**src/rtl/store_buffer.sv**
```systemverilog
// Store buffer between the AGU and the D-cache: circular queue with head/commit/tail pointers
// and a two-state drain FSM. Define STORE_FWD_EN to add the load-forwarding search port.
module store_buffer #(
  parameter int unsigned SB_DEPTH = 8
) (
  input  logic        Clk,
  input  logic        Rest,
  input  logic        SBAble,
  input  logic [7:0]  SBMicOp,
  input  logic [31:0] SBWDate,
  input  logic [1:0]  SBMAT,
  input  logic [31:0] SBPAddr,
  input  logic        SBTrap,
  input  logic [6:0]  SBTrapCode,
  input  logic [5:0]  SBRobPtr,
  output logic        SBFull,
  output logic        ToRobAble,
  output logic [5:0]  ToRobPtr,
  output logic        ToRobTrap,
  output logic [6:0]  ToRobTrapCode,
  input  logic        CommitStore,
  input  logic        SBFlash,
  output logic        ToCacheReq,
  output logic [31:0] ToCacheAddr,
  output logic [31:0] ToCacheData,
  output logic [3:0]  ToCacheMask,
  output logic [1:0]  ToCacheMAT,
  input  logic        CacheAck,
`ifdef STORE_FWD_EN
  input  logic [31:0] LdQAddr,
  output logic        LdQHit,
  output logic [31:0] LdQData,
  output logic        LdQConflict,
`endif
  output logic        SBEmpty
);

  localparam int unsigned IW = $clog2(SB_DEPTH);
  localparam int unsigned PW = IW + 1;

  typedef enum logic [0:0] {StIdle, StReq} state_e;

  state_e          state_q, state_d;
  logic [PW-1:0]   head_q, head_d, commit_q, commit_d, tail_q, tail_d;

  logic [29:0]     addr_q [SB_DEPTH];
  logic [31:0]     data_q [SB_DEPTH];
  logic [3:0]      mask_q [SB_DEPTH];
  logic [1:0]      mat_q  [SB_DEPTH];

  logic            rob_able_q, rob_trap_q;
  logic [5:0]      rob_ptr_q;
  logic [6:0]      rob_code_q;

  logic            full, enq, commit_ok, pop;
  logic [31:0]     fmt_data;
  logic [3:0]      fmt_mask;
  logic [IW-1:0]   head_idx, tail_idx;

  logic unused_microp;
  assign unused_microp = ^SBMicOp[7:2];

  assign head_idx  = head_q[IW-1:0];
  assign tail_idx  = tail_q[IW-1:0];
  assign full      = (head_idx == tail_idx) && (head_q[IW] != tail_q[IW]);
  assign SBFull    = full;
  assign SBEmpty   = (head_q == tail_q);
  assign enq       = SBAble & ~SBTrap & ~full & ~SBFlash;
  assign commit_ok = CommitStore & (commit_q != tail_q);
  assign pop       = (state_q == StReq) & CacheAck;

  // Data is replicated into every lane so the mask alone selects the written bytes.
  always_comb begin
    fmt_data = SBWDate;
    fmt_mask = 4'b1111;
    unique case (SBMicOp[1:0])
      2'b00: begin
        fmt_data = {4{SBWDate[7:0]}};
        fmt_mask = 4'b0001 << SBPAddr[1:0];
      end
      2'b01: begin
        fmt_data = {2{SBWDate[15:0]}};
        fmt_mask = 4'b0011 << SBPAddr[1:0];
      end
      default: begin
        fmt_data = SBWDate;
        fmt_mask = 4'b1111 << SBPAddr[1:0];
      end
    endcase
  end

  // Flush rewinds tail onto the post-commit pointer, discarding speculative stores.
  always_comb begin
    head_d   = head_q + PW'(pop);
    commit_d = commit_q + PW'(commit_ok);
    tail_d   = SBFlash ? commit_d : tail_q + PW'(enq);
  end

  always_comb begin
    state_d = state_q;
    unique case (state_q)
      StIdle:  if (head_q != commit_q) state_d = StReq;
      StReq:   if (CacheAck) state_d = StIdle;
      default: state_d = StIdle;
    endcase
  end

  always_comb begin
    ToCacheReq  = (state_q == StReq);
    ToCacheAddr = '0;
    ToCacheData = '0;
    ToCacheMask = '0;
    ToCacheMAT  = '0;
    if (state_q == StReq) begin
      ToCacheAddr = {addr_q[head_idx], 2'b00};
      ToCacheData = data_q[head_idx];
      ToCacheMask = mask_q[head_idx];
      ToCacheMAT  = mat_q[head_idx];
    end
  end

  always_ff @(posedge Clk) begin
    if (Rest) begin
      state_q    <= StIdle;
      head_q     <= '0;
      commit_q   <= '0;
      tail_q     <= '0;
      rob_able_q <= 1'b0;
      rob_trap_q <= 1'b0;
      rob_ptr_q  <= '0;
      rob_code_q <= '0;
    end else begin
      state_q    <= state_d;
      head_q     <= head_d;
      commit_q   <= commit_d;
      tail_q     <= tail_d;
      // Stores dropped by flush or a full queue are never reported.
      rob_able_q <= SBAble & ~SBFlash & (SBTrap | ~full);
      if (SBAble) begin
        rob_ptr_q  <= SBRobPtr;
        rob_trap_q <= SBTrap;
        rob_code_q <= SBTrapCode;
      end
    end
  end

  always_ff @(posedge Clk) begin
    if (enq) begin
      addr_q[tail_idx] <= SBPAddr[31:2];
      data_q[tail_idx] <= fmt_data;
      mask_q[tail_idx] <= fmt_mask;
      mat_q[tail_idx]  <= SBMAT;
    end
  end

  assign ToRobAble     = rob_able_q;
  assign ToRobPtr      = rob_ptr_q;
  assign ToRobTrap     = rob_trap_q;
  assign ToRobTrapCode = rob_code_q;

`ifdef STORE_FWD_EN
  logic [PW-1:0] count;
  logic [IW-1:0] fwd_idx;
  logic          fwd_found;
  logic [3:0]    fwd_mask;
  logic [31:0]   fwd_data;
  logic          unused_ldq;

  assign count      = tail_q - head_q;
  assign unused_ldq = ^LdQAddr[1:0];

  // Scan oldest to youngest so the last match left standing is the youngest.
  always_comb begin
    fwd_found = 1'b0;
    fwd_mask  = '0;
    fwd_data  = '0;
    fwd_idx   = '0;
    for (int unsigned i = 0; i < SB_DEPTH; i++) begin
      fwd_idx = head_idx + IW'(i);
      if ((PW'(i) < count) && (addr_q[fwd_idx] == LdQAddr[31:2])) begin
        fwd_found = 1'b1;
        fwd_mask  = mask_q[fwd_idx];
        fwd_data  = data_q[fwd_idx];
      end
    end
    LdQHit      = fwd_found && (fwd_mask == 4'b1111);
    LdQConflict = fwd_found && (fwd_mask != 4'b1111);
    LdQData     = LdQHit ? fwd_data : '0;
  end
`endif

endmodule

```
**config.mk**
```make
export PLATFORM = ihp-sg13g2
export DESIGN_NAME = store_buffer
export DESIGN_NICKNAME = d
export VERILOG_FILES = /design/src/rtl/store_buffer.sv
export SDC_FILE = /design/constraint.sdc
export NUM_CORES = 1
export LEC_CHECK = 0
export ABC_AREA = 1
export BUFFER_PORTS_ARGS = -buffer_cell sg13g2_buf_2
export CAP_MARGIN = 20
export CORE_AREA = 24 24 339 342
export DETAILED_ROUTE_END_ITERATION = 10
export DIE_AREA = 0 0 363 366
export HOLD_SLACK_MARGIN = 0.06
export PLACE_DENSITY_LB_ADDON = 0.12
export SLEW_MARGIN = 15
export SYNTH_ARGS = -nofsm -noshare
export SYNTH_HDL_FRONTEND = slang
export SYNTH_SLANG_ARGS = --single-unit
```
**constraint.sdc**
```tcl
create_clock -name Clk -period 2 [get_ports Clk]
set_clock_uncertainty 0.05 [all_clocks]
set_input_delay 0.2 -clock Clk [delete_from_list [all_inputs] [get_ports Clk]]
set_output_delay 0.2 -clock Clk [all_outputs]
set_load 0.005 [all_outputs]
```
======== Word level (Yosys, flattened, before mapping) ========
Memories as Yosys holds them, arrays and structs flattened. A register that Yosys moved wholly into a read port is not among the register bits.
Index checks and enable logic that the tools add are counted.
W data, S select, Z words.
storage, ports and cells
  flip-flop bits (word level) ............. 28
  memory bits (writable) .................. 544
  output and inout bits ................... 88
  memories kept ........................... 4
cells by class
  add/subtract/negate cells ............... 3
  eq/ne operators ......................... 6
  shifts and indexed selects .............. 3
  muxes and demuxes ....................... 16
  bitwise logic cells ..................... 12
  reductions and logical operators ........ 2
memory list
  name    words  width  rd ports  clocked after Yosys merged registers in  write ports  line  text
  data_q  8      32     1         1                                        1            47    logic [31:0] data_q [SB_DEPTH];
  addr_q  8      30     1         1                                        1            46    logic [29:0] addr_q [SB_DEPTH];
  mask_q  8      4      1         1                                        1            48    logic [3:0] mask_q [SB_DEPTH];
  mat_q   8      2      1         1                                        1            49    logic [1:0] mat_q [SB_DEPTH];
operators with widths
  kind                   count
  $mux W32               2
  $pmux W32 S2           1
  $add A4 B1 Y4          3
  $mux W3                4
  $mux W4                2
  $ne A4 B4 Y1           2
  $pmux W4 S2            1
  $and A1 B1 Y1          7
  $eq A4 B4 Y1           1
  $mux W1                4
  $not A1 Y1             4
  $shl A1 B2 Y4 const A  1
  $shl A2 B2 Y4 const A  1
  $shl A4 B2 Y4 const A  1
  $eq A3 B3 Y1           1
  $eq A2 B1 Y1 const B   1
  $logic_not A2 Y1       1
  $mux W2                1
  $pmux W1 S2            1
  $logic_and A1 B1 Y1    1
  $ne A1 B1 Y1           1
  $or A1 B1 Y1           1

======== Depth between registers and ports, before layout ========
Gate-level depths: netlist of run 1.
  depth after elaboration ................. 7
  depth in mapped cells ................... 12

======== Worst setup path before layout of run 1 ========
OpenSTA, ideal clock, no wires.
  path type ............................... reg-to-reg
  from .................................... reg head_q[0]
  to ...................................... mem addr_q[7][10]
  arrival ................................. 1.118 ns
  slack ................................... 0.705 ns
  stages on the path, launching flop included .. 11
  clock period less this slack ............ 1.295 ns
  path through ............................ dfrbpq_1 > buf_8 > xor2_1 > nor3_2 > nor3_2 > buf_8 > nand3_1 > buf_8 > buf_8 > buf_8 > o21ai_1
between the ends
  longest elaborated chain between the ends .. 7
RTL lines
  item                           line  text
  start, declared                44    logic [PW-1:0] head_q, head_d, commit_q, commit_d, tail_q, tail_d;
  start signal, assigned         125   head_q <= '0;
  start signal, assigned         134   head_q <= head_d;
  $eq A3 B3 Y1                   65    assign full = (head_idx == tail_idx) && (head_q[IW] != tail_q[IW]);
  $logic_and A1 B1 Y1            65
  net SBFull                     16    output logic SBFull,
  $not A1 Y1                     68    assign enq = SBAble & ~SBTrap & ~full & ~SBFlash;
  $and A1 B1 Y1 (2 in series)    68
  $mux W1                        148   if (enq) begin
  $mux W1 (implied by the code)  149   addr_q[tail_idx] <= SBPAddr[31:2];
  end, declared                  46
The timed path passes the listed nets, and every way through them passes these cells.

==> run metrics, run 1 <==
outcome finished, violations left; failing checks max-fanout violations; Core Util, Final 63.8%; H-tree Lvls 4; Tightest Hold Check Type in2reg; most common cell after layout, fill and taps aside o21ai_1; vias in the first global route 23800; IO buf count 173; post-placement setup slack 0.151 ns; area grow syn2layout 23.4%; CTS Buffer Depth 3; detailed placement HPWL 79.6 mm; CTS Root Cell buf_16; wire per inst 24.9 um; Final setup viols 0; cell depth of the worst min-delay path 4; sequential share of power 56.5%; IO Count 182; Final Cycle Share 94.1%; Int Power 26.0 mW; Rel. slew slack 72.3%; r2r worst-path depth 13; width of the die 363 um; number of CTS-inserted buffers 89; Critical Path End Type output pin; Max Cap Viol 0; Post-Syn Area 51100 um2; CTS tree built; final setup TNS 0 ns; total global-route track usage 10.1%; Yosys top cell area share 54.8%; initial core utilization 51.7%; number of distinct library cells after synthesis 30; Nets 4288; Post-Route WL 105 mm; area of the multi-input gates 17800 um2; commonest cells after routing, fill and taps aside o21ai_1 (597), tiehi (572), dfrbpq_1 (570); largest family of logic cells by synthesized area compound AO/OA/AOI/OAI gates; Final Max Slew Viols 0; worst setup path class reg2out; Metal4 Resource Use GR 0.143%; post-DR vias/cell 5.57; area share of xor/xnor cells in the synthesized design 0.284%; gpl congestion 0.536; initial drt markers 1178; Synth warnings 1; WP data required 1.75 ns; Filler cells 4949; row count 83; Setup crit start kind register; largest net degree at the start of global routing 17; chip height 366 um; Final ANT Viol Nets 0; Period minus WS final 1.88 ns; clock share of power 33.0%; drt first pass iters 4; CP arrival 1.63 ns; P_leak 2650 nW; total grt overflow 0; Syn Inst Count 3139; max-fanout violation count 1; syn avg cell area 16.3 um2; Fmax 531 MHz; DR DRC count 0; switching pwr 5.95 mW; post-synthesis simple-gate area fraction 11.2%; PD cells 506 nW/um2; most used routing layer Metal2; Synth area leaders dfrbpq_1 (55%), o21ai_1 (11%), a21oi_1 (7.0%); Metal3 global-route usage 16.2%; initial antenna violation count 0; Tap Cells 0; later-pin clock latency in the skew report 0.35 ns; CTS sink cnt 572; mux cell area share after synthesis 3.41%; Sw Ratio 18.6%; RSZ-0062 raised after global routing true; Seq. cell area 28000 um2; total power 31.9 mW; HP Start SBPAddr[0]; Core ar. 98800 um2; Metal2 global-route usage 25.2%; Compound-Gate Fraction of Synth Area 19.9%; first-pass GRT wire length 162 mm; share of layout cells above drive strength 1 11.1%; power share of the combinational group 10.5%; Max Fanout on Critical Path 7; DR vias 23400; reg2reg end data_q[6][8]; post-synthesis sequential area ratio 54.8%; Hold Fails Final Rpt 0; Reg clk slew, reported paths 0.02 ns; post-route design area 63000 um2; worst reg2reg setup slack 0.15 ns; Seq cells post-synth 572; Worst-Margin Slew 0.694 ns; worst hold endpoint mask_q[4][0]; area leader, netlist dfrbpq_1; die area 133000 um2; ant diodes 0; Final WS setup 0.117 ns; VDD IR max 29600 uV; crit path launch head_q[2]; Critical R2R Launch head_q[0]; placed cell area 56900 um2
[kinds of logic (layout without fill, tap and decap cells)]
group | Yosys count | in the layout
compound gates | 1089 | 1089
simple gates | 762 | 762
buf+inv | 608 | 1098
flops | 572 | 572
mux | 96 | 96
xor+xnor | 10 | 10
other cells | 2 | 574
[cells in the mapped netlist]
master and n:
nand3_1 18, nor2_2 3, o21ai_1 597, buf_4 40, tielo 1, nand2_1 481
xnor2_1 7, buf_16 2, dfrbpq_1 572, a22oi_1 70, inv_1 330, tiehi 1
nand2b_1 42, buf_2 45, nand4_1 2, and3_1 2, nor4_1 1, xor2_1 3
nor2_1 196, a221oi_1 28, nor3_2 4, mux2_1 96, buf_8 62, nand2b_2 1
nor3_1 6, nor2b_1 2, nand2_2 2, and2_1 2, a21oi_1 394, buf_1 129
[critical path, cell delays in order (launching register included)]
cell      delay (ns)
dfrbpq_2        0.24
buf_8           0.11
buf_16          0.08
buf_16          0.07
nand2_2         0.04
o21ai_1         0.04
a21oi_1         0.10
a221oi_1        0.41
buf_2           0.19
[worst max-delay path by stage]
stage | cells past startpoint | endpoint | slack (ns)
floorplan | 10 | addr_q[7][10] | 0.70
global placement | 8 | ToCacheData[31] | 0.18
detailed placement | 8 | ToCacheData[22] | 0.15
CTS | 11 | ToCacheAddr[16] | 0.001
global route | 7 | ToCacheData[22] | -0.1
finish | 8 | ToCacheData[22] | 0.12
[flip-flops by register name, summed over array words and instances (netlist names)]
signal         flops
data_q           256
addr_q           240
mask_q            32
mat_q             16
ToRobTrapCode      7
ToRobPtr           6
commit_q           4
head_q             4
tail_q             4
ToCacheReq         1
ToRobAble          1
ToRobTrap          1
[routing by layer]
metal,share of wire (%),wire length [um]
Metal3,44,45500
Metal5,0.013,14
Metal2,54,56500
Metal4,2.4,2480
[stage by stage]
step	std cells	hold slack (ns)
2_1_floorplan	3711	0.215
3_3_place_gp	4031	0.224
3_5_place_dp	4034	0.230
4_1_cts	4193	0.0656
5_1_grt	4201	0.111
6_report	4201	0.180
[cell type report]
type / instances / area share (%)
inverter: 330 / 2.87
multi-input combinational: 1957 / 28.3
tie: 574 / 6.61
sequential: 572 / 44.5
timing repair buffer: 670 / 10.8
clock inverter: 1 / 0.0173
clock buffer: 97 / 6.98
[power groups by stage]
stage          Combinational, mW  Sequential, mW  Clock [mW]
2_1_floorplan               2.18            18.0           0
5_1_grt                     3.81            18.2        11.1
3_5_place_dp                3.21            18.2           0
3_3_place_gp                3.10            18.1           0
6_report                    3.34            18.0        10.5
4_1_cts                     3.31            18.0        10.6
[what timing repair did]
action | in CTS | in global routing
gates resized for setup | 35 | 112
endpoints found under the hold margin | 74 | 4
cloned | 0 | 0
hold buffers | 60 | 2
pin swaps | 4 | 27
setup endpoints to repair | 60 | 68
setup buffers | 1 | 6
Note: power is estimated with default switching activity, not from simulation.
==> run 2: changes to the inputs <==
--- a/config.mk
+++ b/config.mk
@@ -8,6 +8,8 @@
 export ABC_AREA = 1
 export BUFFER_PORTS_ARGS = -buffer_cell sg13g2_buf_2
 export CAP_MARGIN = 20
+export CELL_PAD_IN_SITES_DETAIL_PLACEMENT = 0
+export CELL_PAD_IN_SITES_GLOBAL_PLACEMENT = 1
 export CORE_AREA = 24 24 339 342
 export DETAILED_ROUTE_END_ITERATION = 10
 export DIE_AREA = 0 0 363 366
==> run metrics, run 2 (synthesized netlist as in run 1, its figures left out) <==
routed wl Metal3 44.6 mm (-2.1%); CP arrival 1.58 ns (-0.05 ns); post-DR vias/cell 5.56 (about the same); total grt overflow 0 (unchanged); DR DRC count 0 (unchanged); chip height 366 um (unchanged); width of the die 363 um (unchanged); Setup crit start kind register; most common cell after layout, fill and taps aside o21ai_1; gpl congestion 0.524 (-2.1%); Rel. slew slack 75.0% (+2.7 points); CTS Root Cell buf_16; reg2reg end data_q[6][13]; Tap Cells 0 (unchanged); RSZ-0062 raised after global routing true; max reg flops 256 (unchanged); Filler cells 5080 (+2.6%); final setup TNS 0 ns (unchanged); die area 133000 um2 (unchanged); Max Fanout on Critical Path 8 (+1); Fmax 545 MHz (+2.7%); ant diodes 0 (unchanged); share of layout cells above drive strength 1 10.5% (-0.67 points); DP Cell Count 4034 (unchanged); failing checks max-fanout violations; IO buf count 173 (unchanged); CTS sink cnt 572 (unchanged); commonest cells after routing, fill and taps aside o21ai_1 (597), tiehi (572), dfrbpq_1 (568); drt first pass iters 5 (+1); Final Max Slew Viols 0 (unchanged); DR vias 23300 (-0.23%); first-pass GRT wire length 160 mm (-1.5%); max-fanout violation count 1 (unchanged); later-pin clock latency in the skew report 0.34 ns (about the same); row count 83 (unchanged); WL Metal4 2.31 mm (-6.8%); worst hold endpoint commit_q[0]; placed cell area 57100 um2 (+0.22%); Hold Fails Final Rpt 0 (unchanged); area of the multi-input gates 17800 um2 (-0.13%); Worst-Margin Slew 0.627 ns (-0.0668 ns); WP data required 1.75 ns (about the same); Tightest Hold Check Type in2reg; worst reg2reg setup slack 0.22 ns (+0.07 ns); Max Cap Viol 0 (unchanged); Period minus WS final 1.83 ns (-0.0488 ns); Critical R2R Launch tail_q[0]; Final ANT Viol Nets 0 (unchanged); initial antenna violation count 0 (unchanged); post-route design area 62700 um2 (-0.49%); wire per inst 24.7 um (-0.73%); cell depth of the worst min-delay path 4 (unchanged); Largest regs data_q x256, addr_q x240, mask_q x32; largest net degree at the start of global routing 17 (unchanged); top sig layer Metal5; CP Cell Sequence buf_8 -> buf_8 -> buf_1 -> buf_1 -> nand2_1 -> o21ai_1 -> a21oi_1 -> a221oi_1 -> buf_2; IO Count 182 (unchanged); total global-route track usage 10.0% (-0.10 points); Reg clk slew, reported paths 0.03 ns (about the same); Post-Route WL 104 mm (-0.89%); P_leak 2640 nW (-0.39%); Non-Filler Instances 4194 (-0.17%); Final Cycle Share 91.7% (-2.4 points); outcome finished, violations left; Max stage delay on crit path 0.22 ns (-0.19 ns); initial drt markers 1058 (-10%); initial core utilization 51.7% (unchanged); Core ar. 98800 um2 (unchanged); detailed placement HPWL 79.4 mm (-0.24%); Final setup viols 0 (unchanged); critical path's slowest cell dfrbpq_2; VDD IR max 13400 uV (-55%); Biggest register data_q; r2r worst-path depth 12 (-1); Seq. cell area 28000 um2 (about the same); Critical Path End Type output pin; vias in the first global route 23700 (-0.37%); H-tree Lvls 4 (unchanged); area grow syn2layout 22.8%; CTS Buffer Depth 3 (unchanged); Core Util, Final 63.5% (-0.31 points); hold_ws 0.132 ns (-0.0478 ns); number of CTS-inserted buffers 89 (unchanged); PD cells 507 nW/um2 (+0.22%); Metal2 Routed Length 56.7 mm (+0.33%); worst setup path class reg2out; CTS tree built; Nets 4281 (-0.16%); HP Start CommitStore
-- run 2: worst max path at each step --
stage | cells after the start | end | slack (ns) | from
final | 9 | ToCacheData[11] | 0.17 | head_q[2]
after global routing | 8 | ToCacheData[12] | -0.007 | head_q[2]
after detailed placement | 13 | data_q[6][13] | 0.08 | tail_q[2]
after global placement | 10 | addr_q[7][20] | 0.26 | tail_q[2]
after CTS | 11 | ToCacheAddr[26] | 0.0007 | head_q[2]
after floorplan | 10 | addr_q[7][10] | 0.70 | head_q[0]
-- run 2: repair_timing --
action                                  4_1_cts  5_1_grt
pin swaps                                     3       11
setup buffers                                 0        1
hold endpoints to repair                     61        0
gates cloned                                  0        0
endpoints found under the setup margin       46       66
hold buffers                                 61        0
gates resized for setup                      27       58
-- run 2: power by group --
group	total (mW)	internal (mW)	switching [mW]
logic	3.26	1.35	1.91
clock network	10.5	7.04	3.48
registers	18.0	17.6	0.484
-- run 2: metal layers --
layer | track usage (%) | vias to the layer above
Metal2 | 25.3 | 10600
Metal3 | 15.8 | 400
Metal5 | 0 | -
Metal1 | - | 12400
Metal4 | 0 | 6
-- run 2: through the flow --
step	total power [mW]	worst slack, ns
floorplan	20.2	0.705
global placement	21.2	0.260
detailed placement	21.3	0.0753
CTS	31.9	0.000704
global route	32.9	-0.00726
finish	31.8	0.166
-- run 2: worst max-delay path, delay by kind of cell, from the launching register on --
kind,cells,cell delay (ns)
AO/OA/AOI/OAI,3,0.33
AND/OR/NAND/NOR,1,0.08
flip-flops,1,0.22
buffers and inverters,5,0.61
-- run 2: final cells by class --
class,count,area share (%)
clock inverter,1,0.0174
sequential,572,44.7
multi-input combinational,1957,28.4
tie,574,6.64
timing repair buffer,663,10.4
inverter,330,2.88
clock buffer,97,7.01
==> run 3: changes to the inputs <==
--- a/config.mk
+++ b/config.mk
@@ -10,9 +10,9 @@
 export CAP_MARGIN = 20
 export CELL_PAD_IN_SITES_DETAIL_PLACEMENT = 0
 export CELL_PAD_IN_SITES_GLOBAL_PLACEMENT = 1
-export CORE_AREA = 24 24 339 342
+export CORE_AREA = 24 24 400 291
 export DETAILED_ROUTE_END_ITERATION = 10
-export DIE_AREA = 0 0 363 366
+export DIE_AREA = 0 0 424 315
 export HOLD_SLACK_MARGIN = 0.06
 export PLACE_DENSITY_LB_ADDON = 0.12
 export SLEW_MARGIN = 15
==> run metrics, run 3 (synthesized netlist as in run 1, its figures left out) <==
worst reg2reg setup slack 0.21 ns (about the same); area grow syn2layout 22.8% (about the same); IO Count 182 (unchanged); Critical Path End Type output pin; HP Start CacheAck; sequential share of power 56.5% (-0.2 points); Int Power 26.0 mW (about the same); Period minus WS final 1.85 ns (+0.0130 ns); most common cell after layout, fill and taps aside o21ai_1; cell depth of the worst min-delay path 4 (unchanged); WL Metal4 2.03 mm (-12%); clock share of power 33.0% (about the same); placed cell area 57100 um2 (about the same); row count 69 (-17%); later-pin clock latency in the skew report 0.33 ns (about the same); power share of the combinational group 10.4% (+0.2 points); CTS Root Cell buf_16; switching pwr 5.97 mW (+1.6%); initial antenna violation count 0 (unchanged); Final ANT Viol Nets 0 (unchanged); total grt overflow 0 (unchanged); Final setup viols 0 (unchanged); share of layout cells above drive strength 1 11.0% (+0.51 points); total global-route track usage 10.2% (+0.20 points); worst hold endpoint ToCacheReq; Setup crit start kind register; P_leak 2590 nW (-1.6%); initial core utilization 52.1% (+0.40 points); Final Max Slew Viols 0 (unchanged); ant diodes 0 (unchanged); number of CTS-inserted buffers 89 (unchanged); vias in the first global route 24000 (+1.1%); first-pass GRT wire length 164 mm (+2.8%); Metal2 Routed Length 56.0 mm (-1.2%); r2r worst-path depth 9 (-3); die area 134000 um2 (+0.53%); outcome finished, violations left; max-fanout violation count 1 (unchanged); IO buf count 173 (unchanged); CTS Buffer Depth 3 (unchanged); Tightest Hold Check Type in2reg; Max Cap Viol 0 (unchanged); initial drt markers 1079 (+2.0%); chip height 315 um (-14%); routed wl Metal3 48.3 mm (+8.5%); Biggest register data_q; Rel. slew slack 75.6% (+0.60 points); Core Util, Final 64.0% (+0.53 points); wire per inst 25.5 um (+3.2%); gpl congestion 0.506 (-3.5%); failing checks max-fanout violations; largest net degree at the start of global routing 17 (unchanged); WP data required 1.75 ns (about the same); Hold Fails Final Rpt 0 (unchanged); Max Fanout on Critical Path 8 (unchanged); Non-Filler Instances 4174 (-0.48%); Worst-Margin Slew 0.612 ns (-0.0150 ns); reg2reg end data_q[7][17]; H-tree Lvls 4 (unchanged); CTS tree built; post-route design area 62800 um2 (about the same); max reg flops 256 (unchanged); Post-Route WL 106 mm (+2.7%); DR DRC count 0 (unchanged); width of the die 424 um (+17%); Reg clk slew, reported paths 0.02 ns (about the same); DR vias 23200 (-0.48%); Largest regs data_q x256, addr_q x240, mask_q x32; Core ar. 98000 um2 (-0.77%); Fmax 541 MHz (-0.71%); detailed placement HPWL 80.9 mm (+1.8%); Final Cycle Share 92.3% (+0.65 points); Critical R2R Launch tail_q[2]; commonest cells after routing, fill and taps aside o21ai_1 (597), tiehi (572), dfrbpq_1 (569); Nets 4261 (-0.47%); crit path launch head_q[0]; RSZ-0062 raised after global routing true; PD cells 509 nW/um2 (+0.27%); Sw Ratio 18.7% (+0.23 points); drt first pass iters 5 (unchanged); CP arrival 1.60 ns (+0.02 ns); post-DR vias/cell 5.56 (about the same); worst setup path class reg2out; CTS sink cnt 572 (unchanged); final setup TNS 0 ns (unchanged); Tap Cells 0 (unchanged); VDD IR max 13900 uV (+3.7%); DP Cell Count 4016 (-0.45%)
## run 3: cell types whose count changed in the layout (fill, tap and decap cells not counted), moves of 5 or more
cell	delta
buf_1	-42
buf_4	+20
a21oi_1	+5
a21oi_2	-5
## run 3: power by group through the flow
stage / registers [mW] / clock network (mW) / logic, mW
2_1_floorplan: 18.0 / 0 / 2.18
3_3_place_gp: 18.1 / 0 / 3.10
3_5_place_dp: 18.2 / 0 / 3.21
4_1_cts: 18.1 / 10.6 / 3.32
5_1_grt: 18.2 / 11.0 / 3.78
6_report: 18.1 / 10.6 / 3.33
## run 3: how the worst max path moves through the flow
stage / slack, ns / end
6_report: 0.15 / ToCacheData[12]
3_3_place_gp: 0.18 / addr_q[4][7]
4_1_cts: 0.002 / ToCacheData[9]
3_5_place_dp: 0.12 / addr_q[4][7]
5_1_grt: -0.004 / ToCacheData[14]
2_1_floorplan: 0.70 / addr_q[7][10]
## run 3: metrics by stage
step	worst slack (ns)	power [mW]	hold WS [ns]
after global placement	0.175	21.2	0.225
after floorplan	0.705	20.2	0.215
after global routing	-0.00357	33.0	0.0777
final	0.153	31.9	0.121
after CTS	0.00186	32.0	0.0613
after detailed placement	0.119	21.4	0.229
## run 3: critical path, stage by stage, from the launching register on
cell	delay, ns
dfrbpq_2	0.23
buf_4	0.13
buf_4	0.13
buf_4	0.13
buf_2	0.11
buf_2	0.11
a21oi_1	0.07
a221oi_1	0.21
buf_2	0.14
## run 3: final cells by class
class | count | area (um2)
Fill cell | 4973 | 35300
Sequential cell | 572 | 28000
Multi-Input combinational cell | 1957 | 17800
Timing Repair Buffer | 643 | 6550
Clock buffer | 97 | 4400
Tie cell | 574 | 4170
Inverter | 330 | 1810
Clock inverter | 1 | 10.9
## run 3: metal layers
metal / part of all wire, % / track usage [%] / up-vias
Metal4: 1.9 / 0.0567 / 0
Metal5: 0 / 0 / -
Metal2: 53 / 24.4 / 10500
Metal3: 45 / 17.2 / 353
Metal1: - / - / 12300
## run 3: what timing repair did
action,4_1_cts,5_1_grt
setup buffers,0,1
hold buffers,59,0
hold endpoints to repair,62,0
setup endpoints to repair,62,74
pin swaps,4,8
gates resized for setup,37,45
